<file path="config.mk">
export PLATFORM = asap7
export DESIGN_NAME = strip_alloc_ctrl
export DESIGN_NICKNAME = d
export VERILOG_FILES = /design/src/rtl/strip_alloc_ctrl.sv
export SDC_FILE = /design/constraint.sdc
export NUM_CORES = 1
export LEC_CHECK = 0
export BUFFER_PORTS_ARGS = -buffer_cell BUFx4_ASAP7_75t_R
export CORE_MARGIN = 0.75
export CORE_UTILIZATION = 55
export CORNER = BC
export CTS_CLUSTER_DIAMETER = 20
export DETAILED_ROUTE_END_ITERATION = 12
export GPL_ROUTABILITY_DRIVEN = 0
export MAX_ROUTING_LAYER = M5
export PLACE_DENSITY_LB_ADDON = 0.25
export RECOVER_POWER = 100
export SYNTH_ARGS = -nofsm -noshare
export SYNTH_HDL_FRONTEND = slang
export SYNTH_SLANG_ARGS = --single-unit
export TNS_END_PERCENT = 30
</file>
<file path="constraint.sdc">
# times in ps, capacitances in fF
create_clock -name clk -period 500 [get_ports clk]
set_input_delay 50 -clock clk [delete_from_list [all_inputs] [get_ports clk]]
set_output_delay 50 -clock clk [all_outputs]
set_load 0.5 [all_outputs]
</file>
<file path="src/rtl/strip_alloc_ctrl.sv">
// rtl/strip_alloc_ctrl.sv - first-fit strip allocator with round-robin request arbitration
module strip_alloc_ctrl #(
   parameter int NUM_STRIPS   = 16,
   parameter int STRIP_WIDTH  = 200,
   parameter int STRIKE_LIMIT = 15
) (
   input  logic       clk,
   input  logic       rst,
   input  logic       req0_valid,
   input  logic [7:0] req0_width,
   input  logic       req1_valid,
   input  logic [7:0] req1_width,
   output logic       req0_ready,
   output logic       req1_ready,
   input  logic       clr,
   output logic       wr_valid,
   output logic [3:0] strip_ID_out,
   output logic [7:0] occupied_width_out,
   output logic [3:0] strike_out,
   output logic       resp_valid,
   output logic       resp_src,
   output logic       resp_ok,
   output logic [3:0] resp_strip_ID
);

   localparam logic [1:0] S_IDLE  = 2'd0;
   localparam logic [1:0] S_SCAN  = 2'd1;
   localparam logic [1:0] S_WRITE = 2'd2;
   localparam logic [1:0] S_FAIL  = 2'd3;

   localparam logic [3:0] LAST_IDX = 4'(NUM_STRIPS - 1);
   localparam logic [3:0] LIMIT    = 4'(STRIKE_LIMIT);
   localparam logic [8:0] CAP      = 9'(STRIP_WIDTH);

   logic [1:0] state_q, state_d;
   logic [3:0] idx_q, idx_d;
   // acc_q marks the IDLE cycle in which ready is pulsed; the width check follows it
   logic       acc_q;
   logic       pri_q;
   logic       src_q;
   logic [7:0] width_q;
   logic [7:0] occ_q    [NUM_STRIPS];
   logic [3:0] strike_q [NUM_STRIPS];

   logic [7:0] cur_occ;
   logic [3:0] cur_strike;
   logic [8:0] sum;
   logic       retired;
   logic       fit;
   logic       width_bad;
   logic       grant_any;
   logic       grant_sel;

   // Per-strip fit test and arbitration decode
   always_comb begin
      cur_occ    = occ_q[idx_q];
      cur_strike = strike_q[idx_q];
      sum        = {1'b0, cur_occ} + {1'b0, width_q};
      retired    = (cur_strike == LIMIT);
      fit        = !retired && (sum <= CAP);
      width_bad  = (width_q == 8'd0) || ({1'b0, width_q} > CAP);
      grant_any  = req0_valid || req1_valid;
      grant_sel  = (req0_valid && req1_valid) ? pri_q : req1_valid;
   end

   // FSM next state and scan index
   always_comb begin
      state_d = state_q;
      idx_d   = idx_q;
      case (state_q)
         S_IDLE: begin
            if (acc_q) begin
               idx_d   = 4'd0;
               state_d = width_bad ? S_FAIL : S_SCAN;
            end
         end
         S_SCAN: begin
            if (fit) begin
               state_d = S_WRITE;
            end else if (idx_q == LAST_IDX) begin
               state_d = S_FAIL;
            end else begin
               idx_d = idx_q + 4'd1;
            end
         end
         default: state_d = S_IDLE;
      endcase
   end

   // State, table and registered output updates
   always_ff @(posedge clk) begin
      if (rst) begin
         state_q            <= S_IDLE;
         idx_q              <= 4'd0;
         acc_q              <= 1'b0;
         pri_q              <= 1'b0;
         src_q              <= 1'b0;
         width_q            <= 8'd0;
         req0_ready         <= 1'b0;
         req1_ready         <= 1'b0;
         wr_valid           <= 1'b0;
         strip_ID_out       <= 4'd0;
         occupied_width_out <= 8'd0;
         strike_out         <= 4'd0;
         resp_valid         <= 1'b0;
         resp_src           <= 1'b0;
         resp_ok            <= 1'b0;
         resp_strip_ID      <= 4'd0;
         for (int i = 0; i < NUM_STRIPS; i++) begin
            occ_q[i]    <= 8'd0;
            strike_q[i] <= 4'd0;
         end
      end else begin
         state_q    <= state_d;
         idx_q      <= idx_d;
         acc_q      <= 1'b0;
         req0_ready <= 1'b0;
         req1_ready <= 1'b0;
         wr_valid   <= 1'b0;
         resp_valid <= 1'b0;
         case (state_q)
            S_IDLE: begin
               if (acc_q) begin
                  if (width_bad) begin
                     resp_valid    <= 1'b1;
                     resp_ok       <= 1'b0;
                     resp_strip_ID <= 4'hF;
                     resp_src      <= src_q;
                  end
               end else if (clr) begin
                  for (int i = 0; i < NUM_STRIPS; i++) begin
                     occ_q[i]    <= 8'd0;
                     strike_q[i] <= 4'd0;
                  end
               end else if (grant_any) begin
                  acc_q      <= 1'b1;
                  src_q      <= grant_sel;
                  width_q    <= grant_sel ? req1_width : req0_width;
                  pri_q      <= ~grant_sel;
                  req0_ready <= ~grant_sel;
                  req1_ready <= grant_sel;
               end
            end
            S_SCAN: begin
               if (fit) begin
                  occ_q[idx_q]       <= sum[7:0];
                  wr_valid           <= 1'b1;
                  strip_ID_out       <= idx_q;
                  occupied_width_out <= sum[7:0];
                  strike_out         <= cur_strike;
                  resp_valid         <= 1'b1;
                  resp_ok            <= 1'b1;
                  resp_strip_ID      <= idx_q;
                  resp_src           <= src_q;
               end else begin
                  if (!retired) begin
                     strike_q[idx_q] <= (cur_strike < LIMIT) ? cur_strike + 4'd1 : LIMIT;
                  end
                  if (idx_q == LAST_IDX) begin
                     resp_valid    <= 1'b1;
                     resp_ok       <= 1'b0;
                     resp_strip_ID <= 4'hF;
                     resp_src      <= src_q;
                  end
               end
            end
            default: ;
         endcase
      end
   end

endmodule

</file>
==> Flow_metrics.wiki, run 1 <==
{| class="wikitable"
! Metric !! Value
|-
| Combinational group share of total power || 10.6%
|-
| First-pass GRT wire length || 6.86 mm
|-
| Number of nets with antenna violations after detailed routing || 0
|-
| Top cell types by occurrence after synthesis || AO21x1_ASAP7_75t_R (251), DFFHQNx1_ASAP7_75t_R (239), OA211x2_ASAP7_75t_R (221)
|-
| Maximum cell stage delay along the critical path || 53 ps
|-
| Post-layout min period || 527 ps
|-
| Power share of the sequential group || 49.1%
|-
| Number of standard cells after synthesis || 1579
|-
| Worst hold endpoint || width_q[6]
|-
| Master of the slowest instance on the critical path || NOR2x1_ASAP7_75t_R
|-
| Final hold slack || 12.2 ps
|-
| Routed wire length || 4.50 mm
|-
| Dominant cell type by area after synthesis || DFFHQNx1_ASAP7_75t_R
|-
| Crit path DAT || 599 ps
|-
| Max-slew violation count || 0
|-
| Clk pin slew, worst setup/hold paths || 13 ps
|-
| Die footprint || 403 um^2
|-
| Avg Cell Area, Syn || 0.120 um^2
|-
| Biggest area contributors in the synthesized netlist || DFFHQNx1_ASAP7_75t_R (37%), OA211x2_ASAP7_75t_R (14%), AO21x1_ASAP7_75t_R (12%)
|-
| Syn Nets || 1601
|-
| Number of nets in the finished design || 1586
|-
| Antenna Diode Count || 0
|-
| Endpoint type of the worst setup path || flop
|-
| Die extent in y || 20.1 um
|-
| Count of yosys warnings during synthesis || 1
|-
| FF+latch count, synth || 239
|-
| Overall track demand over capacity in global routing || 17.1%
|-
| Fraction of final layout cells with drive strength greater than 1 || 31.1%
|-
| Most repeated cell in the gate-level netlist after synthesis || AO21x1_ASAP7_75t_R
|-
| Max transition margin || 21.7%
|-
| Kind of cell with the highest combined delay on the critical path || simple AND/OR/NAND/NOR gates
|-
| Peak Freq || 1900 MHz
|-
| Run status || complete, but fails checks
|-
| Initial DRT Pass Iterations || 4
|-
| Initial core utilization || 55.7%
|-
| Startpoint type of the worst setup path || flop
|-
| Num Clock Sinks || 239
|-
| Most instantiated flip-flop cell in the synthesis netlist || DFFHQNx1_ASAP7_75t_R
|-
| Type of the setup path with the least slack || flop to flop
|-
| Setup ws final || -27.3 ps
|-
| Violated checks || setup timing
|-
| RSZ-0062 raised after global routing || yes
|-
| Number of cells in the design after placement || 1668
|-
| Placed Area || 192 um^2
|-
| Internal power component || 1.15 mW
|-
| Post-route fraction of the period consumed by the critical path || 105%
|-
| Non-Filler Instances || 1719
|-
| Cell area after synthesis || 190 um^2
|-
| Yosys top cell area share || 36.7%
|-
| Finished Core Util || 58.5%
|-
| Setup violations, final || 48
|-
| Final hold violation count || 0
|-
| Series of cell instances along the critical path || BUFx6f > AND2x2 > AO21x1 > AO22x1 > OR3x1 > AND2x2 > FAx1 > OA211x2 > OA33x2 > AND3x1 > AO211x2 > AOI21x1 > AND2x2 > NAND2x2 > BUFx6f > NOR2x1 > AO21x1
|-
| Vias || 14.5k
|-
| Dpl hpwl || 2.97 mm
|-
| Min-Delay Path Class || input port to flop
|-
| Synthesis-to-finish area growth || 4.97%
|-
| Peak supply drop || 0.00268 V
|-
| Maximum number of pins on one net before global-route repair || 61
|-
| Clock power share || 40.3%
|-
| Maximum number of buffers from clock root to sink || 3
|-
| Maximum net fanout on the critical path || 60
|-
| Sequential area share after synthesis || 36.7%
|-
| R2r worst-path depth || 17
|-
| Inserted Clock Buffers || 28
|-
| Critical path buffers and inverters || 2
|-
| Count of distinct cell types in the synthesized netlist || 44
|-
| PortBufs || 46
|-
| Async set-or-reset flop fraction in the synthesized netlist || 0%
|-
| Number of ports placed on the die boundary || 47
|-
| Routed len/inst || 2.62 um
|-
| H-tree levels || 1
|-
| Number of DRC markers after the initial detailed-route iteration || 500
|-
| WP data required || 572 ps
|-
| Standard cell core area || 341 um^2
|-
| Remaining global-route overflow || 0
|-
| R2R Setup Slk || -27 ps
|-
| Count of unresolved DRC violations after routing || 0
|-
| Row cnt || 68
|-
| Hold depth || 3
|-
| Clock Skew || 7.80 ps
|-
| Worst-Skew Late Latency || 78 ps
|-
| Transition time at the pin with the least slew margin || 250 ps
|-
| Most frequent cell on the critical path || AND2x2_ASAP7_75t_R
|-
| Worst Min Path Start || req0_width[6]
|-
| Sw frac || 24.6%
|-
| Number of vias per cell after detailed routing || 8.44
|-
| Pwr dens || 7660 nW/um^2
|-
| Max-cap check violation count || 0
|-
| Die W || 20.1 um
|-
| Worst path depth || 17
|-
| Reg-to-Reg End || occ_q[0][2]
|-
| Post-Place Setup Slack || 17.8 ps
|-
| Switching power total || 376 uW
|-
| CTS tree || done
|-
| Number of global-route vias before repair || 12.7k
|-
| Master cell of the clock root buffer || BUFx4_ASAP7_75t_R
|-
| Non-Filler Cell Area, Final || 199 um^2
|-
| Leakage power || 142 nW
|}
-- area by class of cell --
class / count / area [um^2]
Clock buffer: 48 / 7.01
Sequential cell: 239 / 69.7
Inverter: 205 / 9.03
Timing Repair Buffer: 79 / 8.38
Tap cell: 136 / 3.97
Multi-Input combinational cell: 1011 / 101
Fill cell: 1821 / 142
Clock inverter: 1 / 0.117
-- state kept, by name, indices dropped and copies added, names as in the netlist, 2 cells and up, named ones only --
name / count
strike_out: 4
resp_strip_ID: 4
strip_ID_out: 4
state_q: 2
occ_q: 128
width_q: 8
occupied_width_out: 8
idx_q: 4
strike_q: 64
-- worst register-to-register path: stages (launching register included) --
cell,delay [ps]
DFFHQNx3_ASAP7_75t_R,52
BUFx6f_ASAP7_75t_R,26
AND2x2_ASAP7_75t_R,34
AO21x1_ASAP7_75t_R,16
AO22x1_ASAP7_75t_R,21
OR3x1_ASAP7_75t_R,26
AND2x2_ASAP7_75t_R,19
FAx1_ASAP7_75t_R,24
OA211x2_ASAP7_75t_R,27
OA33x2_ASAP7_75t_R,23
AND3x1_ASAP7_75t_R,20
AO211x2_ASAP7_75t_R,19
AOI21x1_ASAP7_75t_R,18
AND2x2_ASAP7_75t_R,35
NAND2x2_ASAP7_75t_R,18
BUFx6f_ASAP7_75t_R,20
NOR2x1_ASAP7_75t_R,100
AO21x1_ASAP7_75t_R,25
-- worst max path at each step --
stage / from / slack (ps) / end
after floorplan: flop / 75 / strike_q[15][3]
after global placement: flop / 24 / occ_q[2][7]
after detailed placement: flop / 18 / occ_q[4][7]
after CTS: flop / 21 / occ_q[7][3]
after global routing: flop / -17 / occ_q[3][6]
final: flop / -27 / occ_q[0][2]
-- routing by layer --
layer	up-vias	GRT usage [%]	wire length, um
M7	-	-	0
M4	72	2.60	548
M5	0	1.99	75
M1	5481	-	-
M3	1037	25.6	2140
M6	0	-	0
M2	7918	33.7	1730
-- power by group through the flow --
stage | Sequential (mW) | Combinational, mW | Clock, mW
6_report | 0.750 | 0.162 | 0.615
5_1_grt | 0.750 | 0.168 | 0.639
4_1_cts | 0.750 | 0.159 | 0.614
3_5_place_dp | 0.773 | 0.159 | 0
3_3_place_gp | 0.773 | 0.158 | 0
2_1_floorplan | 0.770 | 0.130 | 0
-- cells by family after synthesis --
logic type               count (synthesis)  share of synthesized area, %
AO/OA/AOI/OAI                          539                          29.9
flip-flops                             239                          36.7
AND/OR/NAND/NOR                        456                          22.0
XOR/XNOR                                12                          1.02
buffers and inverters                  329                          10.1
adder cells (fa/ha/maj)                  4                         0.315
-- cells in the final DEF, fill, tap and decap left out, types with 11 or more instances in the layout --
cell type and instances:
BUFx8_ASAP7_75t_R 25, BUFx3_ASAP7_75t_R 20, NOR2x1_ASAP7_75t_R 71, AO22x1_ASAP7_75t_R 13, NAND2x1_ASAP7_75t_R 115, BUFx2_ASAP7_75t_R 11, OR2x2_ASAP7_75t_R 14, BUFx6f_ASAP7_75t_R 11
AND4x1_ASAP7_75t_R 68, OR3x1_ASAP7_75t_R 51, DFFHQNx1_ASAP7_75t_R 238, AND3x1_ASAP7_75t_R 37, INVx1_ASAP7_75t_R 202, BUFx4_ASAP7_75t_R 49, AO21x1_ASAP7_75t_R 250, AND2x2_ASAP7_75t_R 76
OA211x2_ASAP7_75t_R 221
-- per-stage QoR --
step                setup TNS [ps]  total power [mW]
floorplan                        0             0.899
global placement                 0             0.931
detailed placement               0             0.932
CTS                              0              1.52
global route                  -376              1.56
finish                        -536              1.53
-- what timing repair did --
| action | CTS | global route |
|---|---|---|
| hold buffers | 1 | 0 |
| hold endpoints to repair | 2 | 0 |
| resized for setup | 0 | 3 |
| setup buffers | 0 | 0 |
| endpoints found under the setup margin | 0 | 45 |
(Power assumes the default switching activity.)
==> run 2: changes to the inputs <==
--- a/config.mk
+++ b/config.mk
@@ -6,8 +6,10 @@
 export NUM_CORES = 1
 export LEC_CHECK = 0
 export BUFFER_PORTS_ARGS = -buffer_cell BUFx4_ASAP7_75t_R
+export CELL_PAD_IN_SITES_DETAIL_PLACEMENT = 0
+export CELL_PAD_IN_SITES_GLOBAL_PLACEMENT = 2
 export CORE_MARGIN = 0.75
-export CORE_UTILIZATION = 55
+export CORE_UTILIZATION = 41
 export CORNER = BC
 export CTS_CLUSTER_DIAMETER = 20
 export DETAILED_ROUTE_END_ITERATION = 12
==> Flow_metrics.wiki, run 2 (synthesis results as in run 1) <==
{| class="wikitable"
! Metric !! Value
|-
| Worst-Skew Late Latency || 67 ps (was 78 ps)
|-
| Num Clock Sinks || 239 (unchanged)
|-
| Leakage power || 142 nW (about the same)
|-
| Initial DRT Pass Iterations || 4 (unchanged)
|-
| Sum of M3 wire segment lengths after detailed routing || 2.41 mm (was 2.14 mm)
|-
| R2R Setup Slk || 10 ps (was -27 ps)
|-
| Combined flip-flop and latch cell area || 69.7 um^2 (unchanged)
|-
| Finished Core Util || 43.4% (was 58.5%)
|-
| PortBufs || 46 (unchanged)
|-
| CTS tree || done (unchanged)
|-
| Transition time at the pin with the least slew margin || 252 ps (was 250 ps)
|-
| Number of DRC markers after the initial detailed-route iteration || 463 (was 500)
|-
| Maximum number of buffers from clock root to sink || 3 (unchanged)
|-
| First-pass GRT wire length || 7.49 mm (was 6.86 mm)
|-
| Non-Filler Instances || 1724 (was 1719)
|-
| Clock Skew || 7.47 ps (was 7.80 ps)
|-
| Critical path buffers and inverters || 4 (was 2)
|-
| Count of unresolved DRC violations after routing || 0 (unchanged)
|-
| Setup violations, final || 0 (was 48)
|-
| Final hold violation count || 0 (unchanged)
|-
| Endpoint type of the worst setup path || flop (unchanged)
|-
| Largest registers || occ_q x128, strike_q x64 (unchanged)
|-
| Fraction of final layout cells with drive strength greater than 1 || 30.0% (was 31.1%)
|-
| H-tree levels || 1 (unchanged)
|-
| Max-cap check violation count || 0 (unchanged)
|-
| Startpoint type of the worst setup path || flop (unchanged)
|-
| Vias || 14.5k (about the same)
|-
| Routed len/inst || 2.97 um (was 2.62 um)
|-
| Max transition margin || 21.4% (was 21.7%)
|-
| Run status || finished, final reports clean (was complete, but fails checks)
|-
| Worst hold endpoint || src_q (was width_q[6])
|-
| Overall track demand over capacity in global routing || 14.7% (was 17.1%)
|-
| Antenna Diode Count || 0 (unchanged)
|-
| Crit path DAT || 552 ps (was 599 ps)
|-
| Number of ports placed on the die boundary || 47 (unchanged)
|-
| Kind of cell with the highest combined delay on the critical path || compound AO/OA/AOI/OAI gates (was simple AND/OR/NAND/NOR gates)
|-
| Footprint of the multi-input gates || 101 um^2 (about the same)
|-
| Max-slew violation count || 0 (unchanged)
|-
| Hold buffers post-CTS || 0 (was 1)
|-
| Most frequent cells in the layout || AO21x1_ASAP7_75t_R (250), DFFHQNx1_ASAP7_75t_R (238), OA211x2_ASAP7_75t_R (221), INVx1_ASAP7_75t_R (202), NAND2x1_ASAP7_75t_R (115) (unchanged)
|-
| Peak Freq || 2040 MHz (was 1900 MHz)
|-
| Initial core utilization || 41.5% (was 55.7%)
|-
| Number of cells in the design after placement || 1698 (was 1668)
|-
| Max reg flops || 128 (unchanged)
|-
| R2r worst-path depth || 17 (unchanged)
|-
| Min-Delay Path Class || input port to flop (unchanged)
|-
| Post-layout min period || 490 ps (was 527 ps)
|-
| Post-route fraction of the period consumed by the critical path || 98.0% (was 105%)
|-
| RSZ-0062 raised after global routing || no (was yes)
|-
| Number of nets in the finished design || 1579 (was 1586)
|-
| Maximum number of pins on one net before global-route repair || 57 (was 61)
|-
| Type of the setup path with the least slack || flop to flop (unchanged)
|-
| M2 WL || 2.30 mm (was 1.73 mm)
|-
| Number of global-route vias before repair || 12.5k (was 12.7k)
|-
| WP data required || 562 ps (was 572 ps)
|-
| Pwr dens || 7530 nW/um^2 (was 7660 nW/um^2)
|-
| Sum of negative setup slack || 0 ps (was -536 ps)
|-
| Leading cell type in the layout, fill and taps excluded || AO21x1_ASAP7_75t_R (unchanged)
|-
| Row cnt || 79 (was 68)
|-
| Routed wire length || 5.11 mm (was 4.50 mm)
|-
| Die footprint || 530 um^2 (was 403 um^2)
|-
| Biggest register || occ_q (unchanged)
|-
| Master of the slowest instance on the critical path || DFFHQNx3_ASAP7_75t_R (was NOR2x1_ASAP7_75t_R)
|-
| Die W || 23.0 um (was 20.1 um)
|-
| Standard cell core area || 458 um^2 (was 341 um^2)
|-
| Master cell of the clock root buffer || BUFx8_ASAP7_75t_R (was BUFx4_ASAP7_75t_R)
|-
| M4 wire length || 345 um (was 548 um)
|-
| Peak supply drop || 0.00260 V (was 0.00268 V)
|-
| Worst Min Path Start || rst (was req0_width[6])
|-
| Die extent in y || 23.0 um (was 20.1 um)
|-
| Clk pin slew, worst setup/hold paths || 14 ps (was 13 ps)
|-
| Dpl hpwl || 3.44 mm (was 2.97 mm)
|-
| Synthesis-to-finish area growth || 4.73% (was 4.97%)
|-
| Inserted Clock Buffers || 15 (was 28)
|-
| Setup ws final || 9.98 ps (was -27.3 ps)
|-
| Hold depth || 2 (was 3)
|-
| Post-Place Setup Slack || 15.9 ps (was 17.8 ps)
|-
| Reg-to-Reg End || occ_q[15][5] (was occ_q[0][2])
|-
| Fill cells || 2351 (was 1821)
|-
| Series of cell instances along the critical path || BUFx6f > INVx3 > AO21x1 > AO22x1 > OR3x1 > AND2x2 > FAx1 > OA211x2 > OA33x2 > AO31x2 > XNOR2x1 > INVx2 > AO221x1 > NAND2x2 > BUFx6f > NOR2x1 > AO21x1 (was BUFx6f > AND2x2 > AO21x1 > AO22x1 > OR3x1 > AND2x2 > FAx1 > OA211x2 > OA33x2 > AND3x1 > AO211x2 > AOI21x1 > AND2x2 > NAND2x2 > BUFx6f > NOR2x1 > AO21x1)
|-
| Number of nets with antenna violations after detailed routing || 0 (unchanged)
|-
| Remaining global-route overflow || 0 (unchanged)
|-
| Maximum net fanout on the critical path || 42 (was 60)
|-
| Maximum cell stage delay along the critical path || 52 ps (was 53 ps)
|-
| Number of vias per cell after detailed routing || 8.39 (was 8.44)
|}
-- run 2: repair_timing --
item,in CTS,in global routing
setup endpoints to repair,0,64
resized for setup,0,3
setup buffers,0,0
-- run 2: layer usage --
| metal | share of wire [%] | up-vias | global-route usage [%] |
|---|---|---|---|
| M7 | 0 | - | - |
| M6 | 0 | 0 | - |
| M5 | 1.1 | 0 | 1.27 |
| M4 | 6.7 | 47 | 1.52 |
| M3 | 47 | 733 | 22.3 |
| M2 | 45 | 8226 | 29.7 |
| M1 | - | 5457 | - |
-- run 2: where the power goes --
| part | total (mW) | leakage [nW] | switching, mW | internal, mW |
|---|---|---|---|---|
| logic | 0.165 | 96.7 | 0.100 | 0.0648 |
| clock network | 0.584 | 5.58 | 0.273 | 0.311 |
| registers | 0.749 | 39.5 | 0.00960 | 0.739 |
| total | 1.50 | 142 | 0.382 | 1.12 |
-- run 2: layout make-up --
class | count | area share, %
inverters | 205 | 4.53
clock buffers | 25 | 2.85
repair buffers | 85 | 4.42
multi-input cells | 1011 | 50.8
well taps | 158 | 2.32
flip-flops and latches | 239 | 35.0
clock inverters | 1 | 0.0733
-- run 2: through the flow --
step | power (mW) | hold WS [ps] | cell area (um^2)
finish | 1.50 | 8.17 | 199
global route | 1.53 | 6.25 | 199
CTS | 1.50 | 6.34 | 199
detailed placement | 0.938 | 44.8 | 193
global placement | 0.937 | 45.1 | 193
floorplan | 0.899 | 42.9 | 190
-- run 2: worst max-delay path by stage --
stage                       to  slack (ps)  cells past startpoint
3_3_place_gp       occ_q[0][7]          19                     17
2_1_floorplan  strike_q[15][3]          75                     20
6_report          occ_q[15][5]          10                     17
5_1_grt            occ_q[0][1]         0.6                     17
4_1_cts            occ_q[0][3]          19                     17
3_5_place_dp       occ_q[2][7]          16                     17
==> run 3: changes to the inputs <==
--- a/config.mk
+++ b/config.mk
@@ -16,7 +16,6 @@
 export GPL_ROUTABILITY_DRIVEN = 0
 export MAX_ROUTING_LAYER = M5
 export PLACE_DENSITY_LB_ADDON = 0.25
-export RECOVER_POWER = 100
 export SYNTH_ARGS = -nofsm -noshare
 export SYNTH_HDL_FRONTEND = slang
 export SYNTH_SLANG_ARGS = --single-unit
==> Flow_metrics.wiki, run 3 (synthesis results as in run 1) <==
{| class="wikitable"
! Metric !! Value
|-
| Die extent in y || 23.0 um (unchanged)
|-
| Setup violations, final || 0 (unchanged)
|-
| Die W || 23.0 um (unchanged)
|-
| Max-cap check violation count || 0 (unchanged)
|-
| Largest registers || occ_q x128, strike_q x64 (unchanged)
|-
| Footprint of the multi-input gates || 101 um^2 (about the same)
|-
| Transition time at the pin with the least slew margin || 253 ps (was 252 ps)
|-
| H-tree levels || 1 (unchanged)
|-
| Series of cell instances along the critical path || BUFx6f > INVx3 > AO21x1 > AO22x1 > OR3x1 > AND2x2 > FAx1 > OA211x2 > OA33x2 > AO31x2 > XNOR2x1 > INVx2 > AO221x1 > NAND2x2 > BUFx6f > NOR2x1 > AO21x1 (unchanged)
|-
| Num Clock Sinks || 239 (unchanged)
|-
| Master of the slowest instance on the critical path || DFFHQNx3_ASAP7_75t_R (unchanged)
|-
| Number of nets with antenna violations after detailed routing || 0 (unchanged)
|-
| Hold buffers post-CTS || 0 (unchanged)
|-
| Peak Freq || 2040 MHz (about the same)
|-
| Max transition margin || 20.9% (was 21.4%)
|-
| Count of unresolved DRC violations after routing || 0 (unchanged)
|-
| Number of global-route vias before repair || 12.5k (unchanged)
|-
| First-pass GRT wire length || 7.49 mm (unchanged)
|-
| Antenna Diode Count || 0 (unchanged)
|-
| Crit path DAT || 552 ps (about the same)
|-
| Type of the setup path with the least slack || flop to flop (unchanged)
|-
| Leading cell type in the layout, fill and taps excluded || AO21x1_ASAP7_75t_R (unchanged)
|-
| Post-route fraction of the period consumed by the critical path || 98.1% (was 98.0%)
|-
| M2 WL || 2.30 mm (about the same)
|-
| CTS tree || done (unchanged)
|-
| Maximum net fanout on the critical path || 42 (unchanged)
|-
| Startpoint type of the worst setup path || flop (unchanged)
|-
| Die footprint || 530 um^2 (unchanged)
|-
| PortBufs || 46 (unchanged)
|-
| Sum of M3 wire segment lengths after detailed routing || 2.41 mm (about the same)
|-
| Postcts setup bufs || 0 (unchanged)
|-
| Number of ports placed on the die boundary || 47 (unchanged)
|-
| Clock Skew || 7.71 ps (was 7.47 ps)
|-
| Max-slew violation count || 0 (unchanged)
|-
| M4 wire length || 352 um (was 345 um)
|-
| Inserted Clock Buffers || 15 (unchanged)
|-
| Combined flip-flop and latch cell area || 69.7 um^2 (unchanged)
|-
| Max reg flops || 128 (unchanged)
|-
| Initial core utilization || 41.5% (unchanged)
|-
| Remaining global-route overflow || 0 (unchanged)
|-
| Non-Filler Cell Area, Final || 199 um^2 (about the same)
|-
| Maximum number of buffers from clock root to sink || 3 (unchanged)
|-
| Number of DRC markers after the initial detailed-route iteration || 464 (was 463)
|-
| Fill cells || 2351 (unchanged)
|-
| Peak supply drop || 0.00260 V (about the same)
|-
| Worst-Skew Late Latency || 68 ps (was 67 ps)
|-
| Initial DRT Pass Iterations || 4 (unchanged)
|-
| Min-Delay Path Class || input port to flop (unchanged)
|-
| Number of nets in the finished design || 1579 (unchanged)
|-
| Vias || 14.5k (about the same)
|-
| Pwr dens || 7520 nW/um^2 (was 7530 nW/um^2)
|-
| Fraction of final layout cells with drive strength greater than 1 || 30.2% (was 30.0%)
|-
| Biggest register || occ_q (unchanged)
|-
| Maximum cell stage delay along the critical path || 52 ps (about the same)
|-
| Routed wire length || 5.11 mm (unchanged)
|-
| Master cell of the clock root buffer || BUFx8_ASAP7_75t_R (unchanged)
|-
| RSZ-0062 raised after global routing || no (unchanged)
|-
| Most frequent cells in the layout || AO21x1_ASAP7_75t_R (250), DFFHQNx1_ASAP7_75t_R (238), OA211x2_ASAP7_75t_R (221), INVx1_ASAP7_75t_R (202), NAND2x1_ASAP7_75t_R (115) (unchanged)
|-
| Endpoint type of the worst setup path || flop (unchanged)
|-
| WP data required || 562 ps (about the same)
|-
| Dpl hpwl || 3.44 mm (unchanged)
|-
| Clk pin slew, worst setup/hold paths || 14 ps (about the same)
|-
| Number of vias per cell after detailed routing || 8.42 (was 8.39)
|-
| Post-layout min period || 490 ps (about the same)
|-
| Sum of negative setup slack || 0 ps (unchanged)
|-
| Row cnt || 79 (unchanged)
|-
| Overall track demand over capacity in global routing || 14.7% (unchanged)
|-
| Standard cell core area || 458 um^2 (unchanged)
|-
| Leakage power || 142 nW (about the same)
|-
| Placed Area || 193 um^2 (unchanged)
|-
| Routed len/inst || 2.97 um (unchanged)
|-
| Maximum number of pins on one net before global-route repair || 57 (unchanged)
|-
| Run status || finished, final reports clean (unchanged)
|-
| Final hold violation count || 0 (unchanged)
|-
| Synthesis-to-finish area growth || 4.80% (was 4.73%)
|}
-- run 3: layout make-up --
class                           count  share of cell area, %
Sequential cell                   239                   35.0
Timing Repair Buffer               85                   4.44
Inverter                          205                   4.53
Multi-Input combinational cell   1011                   50.8
Tap cell                          158                   2.31
Clock buffer                       25                   2.85
Clock inverter                      1                 0.0732
-- run 3: final timing paths --
| kind | from | end | slack, ps | cells after the start |
|---|---|---|---|---|
| setup / recovery | flop | occ_q[15][5] | 10 | 17 |
| hold / removal | rst | src_q | 8 | 2 |
| setup reg to reg | flop | occ_q[15][5] | 10 | 17 |
| hold reg to reg | src_q | resp_src | 45 | 2 |
-- run 3: power breakdown --
part	internal [mW]	leakage, nW	switching (mW)
logic	0.0649	96.9	0.100
clock network	0.311	5.58	0.273
registers	0.739	39.5	0.00961
total	1.12	142	0.383
-- run 3: what timing repair did --
action                     in CTS  in global routing
hold endpoints to repair        0                  0
setup endpoints to repair       0                 64
resized for setup               0                  3
-- run 3: critical path, delay by kind of cell (launching register included) --
| family | cells | cell delay, ps |
|---|---|---|
| compound gates | 7 | 178 |
| simple gates | 4 | 114 |
| buf+inv | 4 | 82 |
| flops | 1 | 52 |
| fa+ha+maj | 1 | 24 |
| xor+xnor | 1 | 19 |
-- run 3: metrics by stage --
stage | util [%] | power [mW] | std cells | setup WS (ps) | hold slack [ps]
after floorplan | - | 0.899 | 1579 | 74.7 | 42.9
after global placement | 42.1 | 0.937 | 1697 | 18.7 | 45.1
after detailed placement | 42.2 | 0.938 | 1698 | 15.9 | 44.8
after CTS | 43.4 | 1.50 | 1724 | 18.5 | 6.34
after global routing | 43.4 | 1.53 | 1724 | 0.328 | 6.23
final | 43.4 | 1.50 | 1724 | 9.57 | 8.44
-- run 3: metal layers --
metal  vias to the layer above  global-route usage [%]  share of wire [%]
M3                         760                    22.3                 47
M5                           0                    1.27                1.1
M4                          48                    1.52                6.9
M2                        8246                    29.7                 45
M1                        5457                       -                  -
M6                           0                       -                  0
M7                           -                       -                  0
